==> config.mk <==
export PLATFORM = ihp-sg13g2
export DESIGN_NAME = signed_sub_arbiter
export DESIGN_NICKNAME = d
export VERILOG_FILES = /design/src/rtl/signed_sub_arbiter_pkg.sv /design/src/rtl/signed_sub_pipe.sv /design/src/rtl/signed_sub_arbiter.sv
export SDC_FILE = /design/constraint.sdc
export NUM_CORES = 1
export LEC_CHECK = 0
export BUFFER_PORTS_ARGS = -buffer_cell sg13g2_buf_2
export CORE_ASPECT_RATIO = 0.9
export CORE_MARGIN = 20
export CORE_UTILIZATION = 50
export CTS_CLUSTER_SIZE = 5
export DETAILED_ROUTE_END_ITERATION = 6
export GPL_TIMING_DRIVEN = 0
export PLACE_DENSITY = 0.79
export SLEW_MARGIN = 20
export SYNTH_ARGS = -nofsm -noshare
export SYNTH_HDL_FRONTEND = slang
export SYNTH_SLANG_ARGS = --single-unit
export TNS_END_PERCENT = 5
==> constraint.sdc <==
create_clock -name clk -period 2 [get_ports clk]
set_input_delay 0.1 -clock clk [delete_from_list [all_inputs] [get_ports clk]]
set_output_delay 0.1 -clock clk [all_outputs]
set_load 0.02 [all_outputs]
==> src/rtl/signed_sub_arbiter_pkg.sv <==
// Shared constants for the signed subtractor arbiter slice.
//   DEF_NREQ / DEF_W / DEF_LAT : default requester count, operand width, depth
//   res_width(w)               : width of an exact a-b result (one sign bit extra)
package signed_sub_pkg;

    localparam int DEF_NREQ = 4;
    localparam int DEF_W    = 4;
    localparam int DEF_LAT  = 3;

    function automatic int res_width(input int w);
        return w + 1;
    endfunction

endpackage

==> src/rtl/signed_sub_pipe.sv <==
// LAT-stage shift pipeline carrying valid/ID/result. Stage 1 performs the
// subtract; later stages just delay. Every stage moves only when en=1.
//   clk, rst_n              : clock, async active-low reset
//   en                      : shift enable (global advance)
//   in_vld, in_a, in_b, in_id : entry offered to stage 1
//   out_vld, out_data, out_id : last stage (the registered result)
//   busy                    : any stage holds a valid entry
module signed_sub_pipe
    import signed_sub_pkg::*;
#(
    parameter  int W   = DEF_W,
    parameter  int LAT = DEF_LAT,
    parameter  int IDW = 2,
    localparam int RW  = res_width(W)
) (
    input  logic           clk,
    input  logic           rst_n,
    input  logic           en,
    input  logic           in_vld,
    input  logic [W-1:0]   in_a,
    input  logic [W-1:0]   in_b,
    input  logic [IDW-1:0] in_id,
    output logic           out_vld,
    output logic [RW-1:0]  out_data,
    output logic [IDW-1:0] out_id,
    output logic           busy
);

    logic [LAT:1]          vld_pipe;
    logic [LAT:1][RW-1:0]  data_pipe;
    logic [LAT:1][IDW-1:0] id_pipe;
    logic [RW-1:0]         diff;

    // Both operands zero-extended by one bit: the modular W+1 difference is
    // exactly the two's-complement signed result, no overflow possible.
    assign diff = {1'b0, in_a} - {1'b0, in_b};

    always_ff @(posedge clk or negedge rst_n) begin
        if (!rst_n) begin
            vld_pipe  <= '0;
            data_pipe <= '0;
            id_pipe   <= '0;
        end else if (en) begin
            vld_pipe[1]  <= in_vld;
            data_pipe[1] <= diff;
            id_pipe[1]   <= in_id;
            for (int s = 2; s <= LAT; s++) begin
                vld_pipe[s]  <= vld_pipe[s-1];
                data_pipe[s] <= data_pipe[s-1];
                id_pipe[s]   <= id_pipe[s-1];
            end
        end
    end

    assign out_vld  = vld_pipe[LAT];
    assign out_data = data_pipe[LAT];
    assign out_id   = id_pipe[LAT];
    assign busy     = |vld_pipe;

endmodule

==> src/rtl/signed_sub_arbiter.sv <==
// Round-robin share of one pipelined signed subtractor among NREQ requesters.
//   clk, rst_n            : clock, async active-low reset
//   req_vld_i / req_rdy_o : per-requester handshake (rdy one-hot or zero)
//   req_a_i / req_b_i     : packed unsigned operands, requester i at [i*W +: W]
//   res_vld_o / res_rdy_i : result handshake; whole pipe stalls on backpressure
//   res_data_o, res_id_o  : signed a-b (W+1 bits) and originating requester
//   idle_o                : no valid entry anywhere in the pipe
module signed_sub_arbiter
    import signed_sub_pkg::*;
#(
    parameter  int NREQ = DEF_NREQ,
    parameter  int W    = DEF_W,
    parameter  int LAT  = DEF_LAT,
    localparam int IDW  = $clog2(NREQ),
    localparam int RW   = res_width(W)
) (
    input  logic              clk,
    input  logic              rst_n,
    input  logic [NREQ-1:0]   req_vld_i,
    output logic [NREQ-1:0]   req_rdy_o,
    input  logic [NREQ*W-1:0] req_a_i,
    input  logic [NREQ*W-1:0] req_b_i,
    output logic              res_vld_o,
    input  logic              res_rdy_i,
    output logic [RW-1:0]     res_data_o,
    output logic [IDW-1:0]    res_id_o,
    output logic              idle_o
);

    logic           advance;
    logic           gnt_found;
    logic           xfer;
    logic [IDW-1:0] gnt_idx;
    logic [IDW-1:0] rr_ptr;
    logic [W-1:0]   a_sel;
    logic [W-1:0]   b_sel;
    logic           busy;

    // (p + k) mod NREQ without relying on NREQ being a power of two.
    function automatic logic [IDW-1:0] wrap_add(input logic [IDW-1:0] p, input int k);
        int s;
        s = int'(p) + k;
        if (s >= NREQ) s = s - NREQ;
        return IDW'(s);
    endfunction

    assign advance = !res_vld_o || res_rdy_i;

    // First valid requester at or after rr_ptr, wrapping.
    always_comb begin
        gnt_found = 1'b0;
        gnt_idx   = '0;
        for (int k = 0; k < NREQ; k++) begin
            if (!gnt_found && req_vld_i[wrap_add(rr_ptr, k)]) begin
                gnt_found = 1'b1;
                gnt_idx   = wrap_add(rr_ptr, k);
            end
        end
    end

    // rst_n gating keeps the accept low while reset is held.
    assign xfer = rst_n && gnt_found && advance;

    always_comb begin
        req_rdy_o          = '0;
        req_rdy_o[gnt_idx] = xfer;
    end

    assign a_sel = req_a_i[gnt_idx*W +: W];
    assign b_sel = req_b_i[gnt_idx*W +: W];

    always_ff @(posedge clk or negedge rst_n) begin
        if (!rst_n)    rr_ptr <= '0;
        else if (xfer) rr_ptr <= wrap_add(gnt_idx, 1);
    end

    signed_sub_pipe #(
        .W   (W),
        .LAT (LAT),
        .IDW (IDW)
    ) u_pipe (
        .clk      (clk),
        .rst_n    (rst_n),
        .en       (advance),
        .in_vld   (xfer),
        .in_a     (a_sel),
        .in_b     (b_sel),
        .in_id    (gnt_idx),
        .out_vld  (res_vld_o),
        .out_data (res_data_o),
        .out_id   (res_id_o),
        .busy     (busy)
    );

    assign idle_o = !busy;

endmodule

# Yosys cells after proc, flatten, opt, wreduce, memory -nomap -nowiden
# Cells that the tools add are included.
[classes]
mux = 23
order_cmp = 11
shifts = 2
bitwise_logic = 1
n_addsub = 10
reduce_logical = 13
[ops]
columns = ["op", "count"]
rows = [
  ["$shiftx 16x5->4", 2],
  ["$mux 2", 9],
  ["$lt 2x3->1 const B", 5],
  ["$ge 3x3->1 const B", 4],
  ["$sub 2x1->2 const B", 5],
  ["$mux 1", 9],
  ["$bmux 1 s2", 4],
  ["$add 2x1->3 const B", 2],
  ["$add 2x2->3 const B", 2],
  ["$logic_and 1x1->1", 6],
  ["$logic_not 1->1", 5],
  ["$sub 4x4->5", 1],
  ["$and 4x4->4", 1],
  ["$ge 2x3->1 const B", 1],
  ["$reduce_or 3->1", 1],
  ["$demux 1 s2", 1],
  ["$ge 2x1->1 const B", 1],
  ["$logic_or 1x1->1", 1],
]
[totals]
wordCells = 68
reg_bits = 26
in_bits = 39
out_inout_bits = 13

# Depth between registers and ports, before layout
# Gate-level depths: netlist of run 1.
[logic_depth]
word_depth = 19
mapped_depth = 10
ltp_nobuf = 8

# Hierarchy
# A second synthesis of run 1 with hierarchy kept.
[unflattened]
cells_unflattened = 133
hier_area_um2 = 2694.3
[by_module_without_submodules]
columns = ["mod", "instances", "seq_area_each_um2", "cells_each", "area_per_inst_um2"]
rows = [
  ["signed_sub_pipe", 1, 1175.7, 92, 1997.6],
  ["signed_sub_arbiter", 1, 98.0, 41, 696.7],
]

# Worst setup path before layout of run 1
# No wires, ideal clock.
[synth_timing]
path_type = "register to register"
start = "register rr_ptr[0]"
end = "register u_pipe.data_pipe[4] in the netlist's numbering"
stages_incl_launch_ff = 10
path_slack_ns = 0.538
t_arrival_ns = 1.335
cell_sequence = "dfrbpq_1 -> nor2b_2 -> a21oi_1 -> a221oi_1 -> buf_4 -> mux4_1 -> nor3_1 -> a221oi_1 -> or2_2 -> a22oi_1"
[synth_via]
elab_chain_len = 16
word_cells_on_any_way = 39
[synth_rtl]
columns = ["item", "line", "text"]
rows = [
  ["from (decl)", "signed_sub_arbiter.sv:34", "logic [IDW-1:0] rr_ptr;"],
  ["from (signal assigned)", "signed_sub_arbiter.sv:74", "else if (xfer) rr_ptr <= wrap_add(gnt_idx, 1);"],
  ["branches (longest 13 deep; another with $add 2x1->3)", "-", ""],
  ["$mux 2 *", "signed_sub_arbiter.sv:54", "if (!gnt_found && req_vld_i[wrap_add(rr_ptr, k)]) begin"],
  ["$shiftx 16x5->4, on equally long branches", "signed_sub_arbiter.sv:69, signed_sub_arbiter.sv:70", ""],
  ["$sub 4x4->5 *", "signed_sub_pipe.sv:36", "assign diff = {1'b0, in_a} - {1'b0, in_b};"],
  ["to (signal, indexed assignment)", "signed_sub_pipe.sv:49", "data_pipe[s] <= data_pipe[s-1];"],
  ["to (decl)", "signed_sub_pipe.sv:30", "logic [LAT:1][RW-1:0] data_pipe;"],
]
# Mark *: on every way between the ends. The select of a mux whose other input is x is not followed.
# A chain may end at the register's enable or synchronous reset.

# Final worst setup path of run 1
[layout_timing]
start = "register rr_ptr[0]"
end = "register u_pipe.data_pipe[3] in the netlist's numbering"
# The elaborated chain is that of the path after synthesis.

==> qor.txt, run 1 <==
status = complete, no violations
Routed Antenna Nets = 0
Worst-Margin Slew = 0.225 ns
CTS Root Cell = buf_4
Core ar. = 4940 sq um
CP Capture Type = register
YS warnings = 1
unrepaired setup endpoints after global routing = false
Antenna Diode Count = 0
htree depth = 2
initial antenna violation count = 0
clock latency on the worst-skew pair = 0.20 ns
Filler cells = 244
Max Cap Viol = 0
initial DRC count = 65
Lkg Pwr = 0.124 uW
TritonCTS clock tree = built
average wire per standard cell = 25.3 um
post-synth top area cell = dfrbpq_1
Mapped Area = 2670 sq um
die extent in x = 117 um
setup violators final = 0
clk slew on worst S/H paths = 0.05 ns
# port buffers = 51
largest net degree at the start of global routing = 9
Synth top area share = 0.477
die area = 12800 sq um
setup TNS = 0 ns
DRT Pass-1 Iters = 4
CP startpoint kind = register
FP Rows = 17
Post-synth top flop = dfrbpq_1
wirelength, routed = 5320 um
number of global-route vias before repair = 1265
CP peak stage delay = 0.23 ns
PwrDens = 657 nW/um^2
WHS = 0.240 ns
final net count = 249
Max FO, Critical Path = 8
Max stage delay cell, worst path = a221oi_1
synthesized flop and latch total = 26
DP Wirelength = 4460 um
worst hold path cell count = 4
f_max = 0.566 GHz
all-layer global routing usage = 0.0596
Area Growth Syn to Fin = 23.6%
syn_nets = 180
list of most frequent post-synthesis cells = dfrbpq_1 (26), inv_1 (17), mux2_1 (15)
Max-slew headroom = 0.910
r2r worst-path depth = 11
top cells by area, synth = dfrbpq_1 (48%), mux4_1 (11%), mux2_1 (10%)
share of post-route cells with drive strength above 1 = 0.310
Critical Path RT = 2.07 ns
# Taps = 0
clock buffer count from CTS = 5
DRC = 0
GP Congestion = 0.619
first-pass GRT wire length = 8390 um
slack of the worst reg-to-reg path = 0.23 ns
min Tclk post-route = 1.77 ns
CTS max path bufs = 2
ratio of final minimum period to clock period = 0.884
total number of vias = 1172
DR vias/cell = 5.58
Die Y = 109 um
cell chain of the critical path = nor2b_2, a21oi_1, a221oi_1, buf_4, buf_8, buf_2, mux4_1, a21oi_2, a221oi_1, xnor2_1, a21oi_1
Arrival @ worst endpoint = 1.84 ns
initial cell density of the core = 0.541
top-count cell post-synth = dfrbpq_1
I/O pin total = 52
max-fanout violation count = 0
Unique masters post-synth = 24
final slew viol count = 0
Max IR drop VDD = 6.08 mV
# clock sinks = 26
Final Hold Vio Count = 0
worst clock skew = 0.00501 ns
Syn Inst Count = 141
hold crit path type = in2reg
total grt overflow = 0
Post-Syn Area per Cell = 18.9 sq um
sequential element share of the synthesized area = 0.477
Crit Path Category = reg2reg
==> path summary, 6_finish.rpt <==
kind,startpoint,to
min in group asynchronous,rst_n,u_pipe.data_pipe[8]$_DFFE_PN0P_
setup / recovery,rr_ptr[0]$_DFFE_PN0P_,u_pipe.data_pipe[3]$_DFFE_PN0P_
hold reg to reg,u_pipe.id_pipe[1]$_DFFE_PN0P_,u_pipe.id_pipe[1]$_DFFE_PN0P_
max in group asynchronous,rst_n,u_pipe.data_pipe[6]$_DFFE_PN0P_
hold / removal,res_rdy_i,u_pipe.data_pipe[4]$_DFFE_PN0P_
setup reg to reg,rr_ptr[0]$_DFFE_PN0P_,u_pipe.data_pipe[3]$_DFFE_PN0P_
==> report_power, final <==
part / total, uW / switching (uW) / internal [uW]
clock network: 202 / 107 / 95.4
registers: 1120 / 85.1 / 1040
logic: 841 / 362 / 479
==> cells by family after synthesis <==
| family | count (synthesis) | synth area share |
|---|---|---|
| AOI/OAI and AO/OA | 18 | 0.0700 |
| xor gates and xnor gates | 6 | 0.0326 |
| buffers and inverters | 31 | 0.0876 |
| DFF | 26 | 0.477 |
| muxes | 23 | 0.216 |
| and+or+nand+nor | 37 | 0.117 |
==> what timing repair did <==
item                                    in CTS  in global routing
resized for setup                            0                  2
setup buffers                                0                  1
endpoints found under the setup margin       0                  1
hold buffers                                 0                  0
==> metrics by stage <==
stage | total power (uW) | area, sq um | utilization | setup slack, ns | cells
3_3_place_gp | 1920 | 3130 | 0.635 | 0.442 | 192
3_5_place_dp | 1980 | 3210 | 0.650 | 0.151 | 202
5_1_grt | 2290 | 3300 | 0.669 | 0.0682 | 210
2_1_floorplan | 1750 | 2670 | - | 0.538 | 141
4_1_cts | 2180 | 3290 | 0.667 | 0.125 | 209
6_report | 2170 | 3300 | 0.669 | 0.232 | 210
==> sequential cells by signal, indices dropped and copies added, names as in the netlist <==
signal / count
u_pipe.out_data: 5
u_pipe.vld_pipe: 3
u_pipe.id_pipe: 4
u_pipe.data_pipe: 10
rr_ptr: 2
u_pipe.out_id: 2
==> per-layer routing <==
layer | wire length [um] | track usage | up-vias
Metal1 | - | - | 635
Metal5 | 0 | 0 | -
Metal4 | 118 | 0.00220 | 0
Metal3 | 2540 | 0.0971 | 20
Metal2 | 2660 | 0.145 | 517
==> critical path, delay by kind of cell (launching register included) <==
family                 cells  cell delay (ns)
AO/OA/AOI/OAI              5             0.59
buffers and inverters      3             0.38
XOR/XNOR                   1             0.15
flip-flops                 1             0.22
multiplexers               1             0.17
AND/OR/NAND/NOR            1             0.13
==> cells in the final DEF, fill, tap and decap left out, drive strengths merged <==
cell type,count
dfrbpq,26
mux2,15
nor3,4
and2,2
nand2b,4
xnor2,4
o21ai,6
nand2,7
mux4,8
nand3,1
a221oi,3
xor2,2
inv,19
or2,1
nor2,11
a21oi,8
buf,81
a22oi,1
nor2b,7
==> final cells by class <==
class	count	area [sq um]	area share
sequential	26	1270	0.386
multi-input combinational	84	1160	0.352
timing repair buffer	62	546	0.165
buffer	14	142	0.0429
inverter	17	92.5	0.0280
clock buffer	5	72.6	0.0220
clock inverter	2	10.9	0.00330
(Power assumes the default switching activity.)
==> inputs of run 2 (changes only) <==
ABC_AREA = 1   (was not set)
PLACE_DENSITY = 0.75   (was 0.79)
==> run 2 against run 1 <==
The run now ends with negative setup slack unresolved. Core utilization about the same. Global-route usage increased by 0.75 points. Sequential share of layout area down 9.9 points. Wire length rose by 38%. Cell area is 35% higher. Cell count up 80%. Critical path depth up 6. Die area rose by 20%. Critical endpoint unchanged.
==> qor.txt, run 2 <==
status = complete, but fails checks
failing checks = negative setup slack
DRC = 0
initial cell density of the core = 0.529
Critical Path RT = 2.08 ns
ratio of final minimum period to clock period = 1.00
Max Cap Viol = 0
Antenna Diode Count = 0
fin worst setup slack = -0.00277 ns
largest net degree at the start of global routing = 9
Mapped Area = 3510 sq um
hold_buf cts = 0
DP Wirelength = 5830 um
unrepaired setup endpoints after global routing = true
f_max = 0.499 GHz
total grt overflow = 0
CP peak stage delay = 0.22 ns
Max FO, Critical Path = 8
number of global-route vias before repair = 2000
I/O pin total = 52
Max stage delay cell, worst path = dfrbpq_2
Arrival @ worst endpoint = 2.08 ns
TritonCTS clock tree = built
register with the most flip-flops = u_pipe.data_pipe
Routed Antenna Nets = 0
Crit Path Category = reg2reg
Final Hold Vio Count = 0
# port buffers = 51
routed length on Metal2 = 3560 um
# clock sinks = 26
most frequent CP cell = buf_16
wirelength, routed = 7320 um
top cells by area, synth = dfrbpq_1 (36%), nand2_1 (16%), nor2_1 (6.8%)
WL Metal3 = 3510 um
slack of the worst reg-to-reg path = -0.003 ns
Filler cells = 351
# Taps = 0
hold crit path type = in2async
cell chain of the critical path = buf_16, buf_16, xnor2_1, buf_1, nand4_1, nand3_1, buf_4, buf_16, nand2_2, o21ai_1, nor2_2, xor2_1, nor2b_1, nor2b_1, nand2_1, nand3_1, nand2_1
average wire per standard cell = 19.4 um
Unique masters post-synth = 27
CTS Root Cell = buf_4
top routing layer in use = Metal4
Worst-Margin Slew = 0.227 ns
min Tclk post-route = 2.00 ns
FP Rows = 20
initial antenna violation count = 0
Area Growth Syn to Fin = 26.5%
DR vias/cell = 5.19
CP bufs+invs = 5
clock buffer count from CTS = 5
Largest register FFs = 10
Die Y = 120 um
CP Capture Type = register
Metal4 routed WL = 254 um
GP Congestion = 0.592
Non-Filler Instances = 377
clock latency on the worst-skew pair = 0.19 ns
CTS max path bufs = 2
die area = 15300 sq um
final core utilization = 0.669
clk slew on worst S/H paths = 0.05 ns
worst clock skew = 0.00292 ns
setup violators final = 1
most frequent cells in the layout = nand2_1 (72), buf_2 (52), buf_1 (37)
Max-slew headroom = 0.909
max-fanout violation count = 0
first-pass GRT wire length = 11700 um
sequential element share of the synthesized area = 0.363
all-layer global routing usage = 0.0671
final net count = 416
most common cell after layout, fill and taps aside = nand2_1
synthesized flop and latch total = 26
total number of vias = 1955
die extent in x = 128 um
Post-Syn Area per Cell = 12.2 sq um
CP startpoint kind = register
Top Family by Delay on Critical Path = simple AND/OR/NAND/NOR gates
WHS = 0.224 ns
initial DRC count = 77
htree depth = 2
Synth top area share = 0.363
DRT Pass-1 Iters = 4
Core ar. = 6640 sq um
Syn Inst Count = 287
top-count cell post-synth = nand2_1
final slew viol count = 0
share of post-route cells with drive strength above 1 = 0.271
Post-synth top flop = dfrbpq_1
syn_nets = 326
list of most frequent post-synthesis cells = nand2_1 (78), inv_1 (33), nor2_1 (33)
Post-Place Cells = 352
post-synth top area cell = dfrbpq_1
YS warnings = 1
setup TNS = -0.00277 ns
-- run 2: final timing paths --
path	start	endpoint	depth (start not counted)
hold reg to reg	u_pipe.out_id[0]$_DFFE_PN0P_	u_pipe.out_id[0]$_DFFE_PN0P_	2
min in group clk	req_b_i[12]	u_pipe.data_pipe[0]$_DFFE_PN0P_	6
max in group asynchronous	rst_n	u_pipe.data_pipe[7]$_DFFE_PN0P_	3
hold / removal	rst_n	u_pipe.vld_pipe[3]$_DFFE_PN0P_	2
setup reg to reg	rr_ptr[0]$_DFFE_PN0P_	u_pipe.data_pipe[3]$_DFFE_PN0P_	17
setup / recovery	rr_ptr[0]$_DFFE_PN0P_	u_pipe.data_pipe[3]$_DFFE_PN0P_	17
-- run 2: layout make-up --
type / count / area (sq um) / area share
Multi-Input combinational cell: 210 / 1890 / 0.425
Timing Repair Buffer: 83 / 802 / 0.180
Inverter: 34 / 187 / 0.0421
Clock inverter: 2 / 10.9 / 0.00245
Clock buffer: 5 / 72.6 / 0.0163
Buffer: 17 / 209 / 0.0470
Sequential cell: 26 / 1280 / 0.287
-- run 2: logic make-up (layout without fill, tap and decap cells) --
logic type / count (synthesis) / in the layout / share of synthesized area
DFF: 26 / 26 / 0.363
muxes: 6 / 6 / 0.0310
AOI/OAI and AO/OA: 24 / 24 / 0.0645
buffers and inverters: 51 / 141 / 0.113
xor gates and xnor gates: 4 / 4 / 0.0165
and+or+nand+nor: 176 / 176 / 0.413
-- run 2: what timing repair did --
item                                    CTS  global route
setup buffers                             6            12
pin swaps                                 9            18
resized for setup                         9            20
endpoints found under the setup margin    7             5
-- run 2: metrics by stage --
stage                     instance area [sq um]  setup slack (ns)
after floorplan                            3510             0.332
after global placement                     3980            0.0931
after detailed placement                   4080            -0.264
after CTS                                  4230           0.00246
after global routing                       4440            -0.125
final                                      4440          -0.00277
-- run 2: per-layer routing --
metal | vias to the layer above | global-route usage
Metal1 | 1088 | -
Metal2 | 823 | 0.154
Metal3 | 44 | 0.118
Metal4 | 0 | 0
Metal5 | - | 0
-- run 2: worst register-to-register path: cells and delay by family (launching register included) --
family                    cells  stage delay (ns)
AOI/OAI and AO/OA             1             0.13
xor gates and xnor gates      2             0.27
buffers and inverters         5             0.48
DFF                           1             0.22
and+or+nand+nor               9             0.79
Power of run 2 is left out: the tool's default activity adds up to more than one toggle a clock period on the data nets, which glitch-free logic cannot reach.
==> inputs of run 3 (changes only) <==
ABC_AREA = 0   (was 1)
CTS_BUF_LIST = sg13g2_buf_8   (was not set)
PLACE_DENSITY = 0.79   (was 0.75)
SETUP_SLACK_MARGIN = 0.4   (was not set)
==> run 3 against run 2 <==
The run now ends clean. Critical path depth decreased by 7. Sequential share of layout area increased by 8.3 points. Cell count decreased by 43%. Hold slack improved by 0.060 ns. Count of clock-buffer cells in the layout unchanged. Die area decreased by 17%. Critical path type unchanged. Highest routed layer unchanged.
==> qor.txt, run 3 (synthesis gave the netlist of run 1 again) <==
r2r worst-path depth = 10
clock latency on the worst-skew pair = 0.14 ns
DP Wirelength = 4460 um
final slew viol count = 0
TritonCTS clock tree = built
Seq pwr share = 0.482
Comb power frac = 0.386
Max Cap Viol = 0
Worst-Margin Slew = 0.224 ns
CP Capture Type = register
ratio of final minimum period to clock period = 0.814
# Taps = 0
max-fanout violation count = 0
min Tclk post-route = 1.63 ns
Largest register FFs = 10
# port buffers = 51
number of global-route vias before repair = 1321
Lkg Pwr = 0.119 uW
largest net degree at the start of global routing = 9
initial cell density of the core = 0.541
DR vias/cell = 5.67
all-layer global routing usage = 0.0614
total number of vias = 1225
WHS = 0.284 ns
die extent in x = 117 um
setup violators final = 0
GP Congestion = 0.619
Area Growth Syn to Fin = 29.3%
Net Sw Frac = 0.250
Max-slew headroom = 0.911
DRT Pass-1 Iters = 4
htree depth = 2
average wire per standard cell = 25.4 um
# clock sinks = 26
setup TNS = 0 ns
die area = 12800 sq um
DRC = 0
Max IR drop VDD = 2.80 mV
Antenna Diode Count = 0
worst clock skew = 0.00204 ns
routed length on Metal2 = 2770 um
PwrDens = 680 nW/um^2
Die Y = 109 um
total grt overflow = 0
status = complete, no violations
unrepaired setup endpoints after global routing = true
Final Hold Vio Count = 0
Crit Path Category = reg2reg
Hold Startpoint = u_pipe.id_pipe[1]$_DFFE_PN0P_
Core ar. = 4940 sq um
clk slew on worst S/H paths = 0.03 ns
clock buffer count from CTS = 5
CTS max path bufs = 2
FF-to-FF End = u_pipe.data_pipe[4]$_DFFE_PN0P_
first-pass GRT wire length = 8630 um
most frequent cells in the layout = buf_2 (51), buf_1 (24), dfrbpq_1 (24)
slack of the worst reg-to-reg path = 0.37 ns
FP Rows = 17
worst reg2reg path startpoint = rr_ptr[0]$_DFFE_PN0P_
final net count = 255
worst hold path cell count = 2
most common cell after layout, fill and taps aside = buf_2
f_max = 0.614 GHz
register with the most flip-flops = u_pipe.data_pipe
hold endpoint = u_pipe.id_pipe[1]$_DFFE_PN0P_
initial DRC count = 71
wirelength, routed = 5490 um
share of post-route cells with drive strength above 1 = 0.324
clock power share = 0.132
Pwr Total = 2350 uW
I/O pin total = 52
Internal Power = 1760 uW
Metal4 routed WL = 118 um
Arrival @ worst endpoint = 1.65 ns
Switching Power = 588 uW
CTS Root Cell = buf_8
initial antenna violation count = 0
CP startpoint kind = register
hold crit path type = reg2reg
Max FO, Critical Path = 4
Critical Path RT = 2.02 ns
Routed Antenna Nets = 0
WL Metal3 = 2600 um
run 3: cell count changes in the layout (fill, tap and decap cells not counted), moves of 14 or more:
cell and delta:
nand2_1 -65, nand3_1 -17, nand2_2 -14, inv_1 -16, nor2_1 -17
run 3: timing repair:
action	in CTS	in global routing
setup buffers	7	0
gates resized for setup	9	0
pin swaps	7	0
hold buffers	0	0
endpoints found under the hold margin	0	0
setup endpoints to repair	6	4
run 3: routing by layer:
layer	part of all wire	up-vias	GRT usage
Metal3	0.47	27	0.0996
Metal2	0.50	548	0.150
Metal5	0	-	0
Metal4	0.021	0	0.00220
Metal1	-	650	-
run 3: power by group through the flow:
stage	Combinational [uW]	Sequential, uW	Clock (uW)
detailed placement	844	1140	0
floorplan	640	1110	0
CTS	912	1130	314
global placement	795	1130	0
finish	907	1130	310
global route	985	1150	332
run 3: layout make-up:
class / count / area (sq um)
fillers: 231 / 1480
flip-flops and latches: 26 / 1280
multi-input cells: 84 / 1170
repair buffers: 68 / 642
plain buffers: 14 / 142
clock buffers: 5 / 118
inverters: 17 / 92.5
clock inverters: 2 / 10.9
run 3: how the worst max path moves through the flow:
stage | from | end | slack, ns
floorplan | rr_ptr[0]$_DFFE_PN0P_ | u_pipe.data_pipe[4]$_DFFE_PN0P_ | 0.54
global placement | rr_ptr[0]$_DFFE_PN0P_ | u_pipe.data_pipe[4]$_DFFE_PN0P_ | 0.44
detailed placement | rr_ptr[0]$_DFFE_PN0P_ | u_pipe.data_pipe[3]$_DFFE_PN0P_ | 0.15
CTS | rr_ptr[0]$_DFFE_PN0P_ | u_pipe.data_pipe[3]$_DFFE_PN0P_ | 0.40
global route | rr_ptr[0]$_DFFE_PN0P_ | u_pipe.data_pipe[4]$_DFFE_PN0P_ | 0.26
finish | rr_ptr[0]$_DFFE_PN0P_ | u_pipe.data_pipe[4]$_DFFE_PN0P_ | 0.37
run 3: stage by stage:
stage | instance area (sq um) | util | cells | setup WS (ns)
after global routing | 3450 | 0.700 | 216 | 0.261
after floorplan | 2670 | - | 141 | 0.538
after CTS | 3450 | 0.700 | 216 | 0.397
after global placement | 3130 | 0.635 | 192 | 0.442
final | 3450 | 0.700 | 216 | 0.373
after detailed placement | 3210 | 0.650 | 202 | 0.151
run 3: critical path, cell delays in order, from the launching register on:
cell,delay (ns)
dfrbpq_2,0.20
nor2b_2,0.11
a21oi_1,0.04
a221oi_1,0.16
buf_4,0.15
buf_8,0.08
mux4_1,0.27
o21ai_1,0.12
a221oi_1,0.13
or2_2,0.16
a22oi_1,0.07
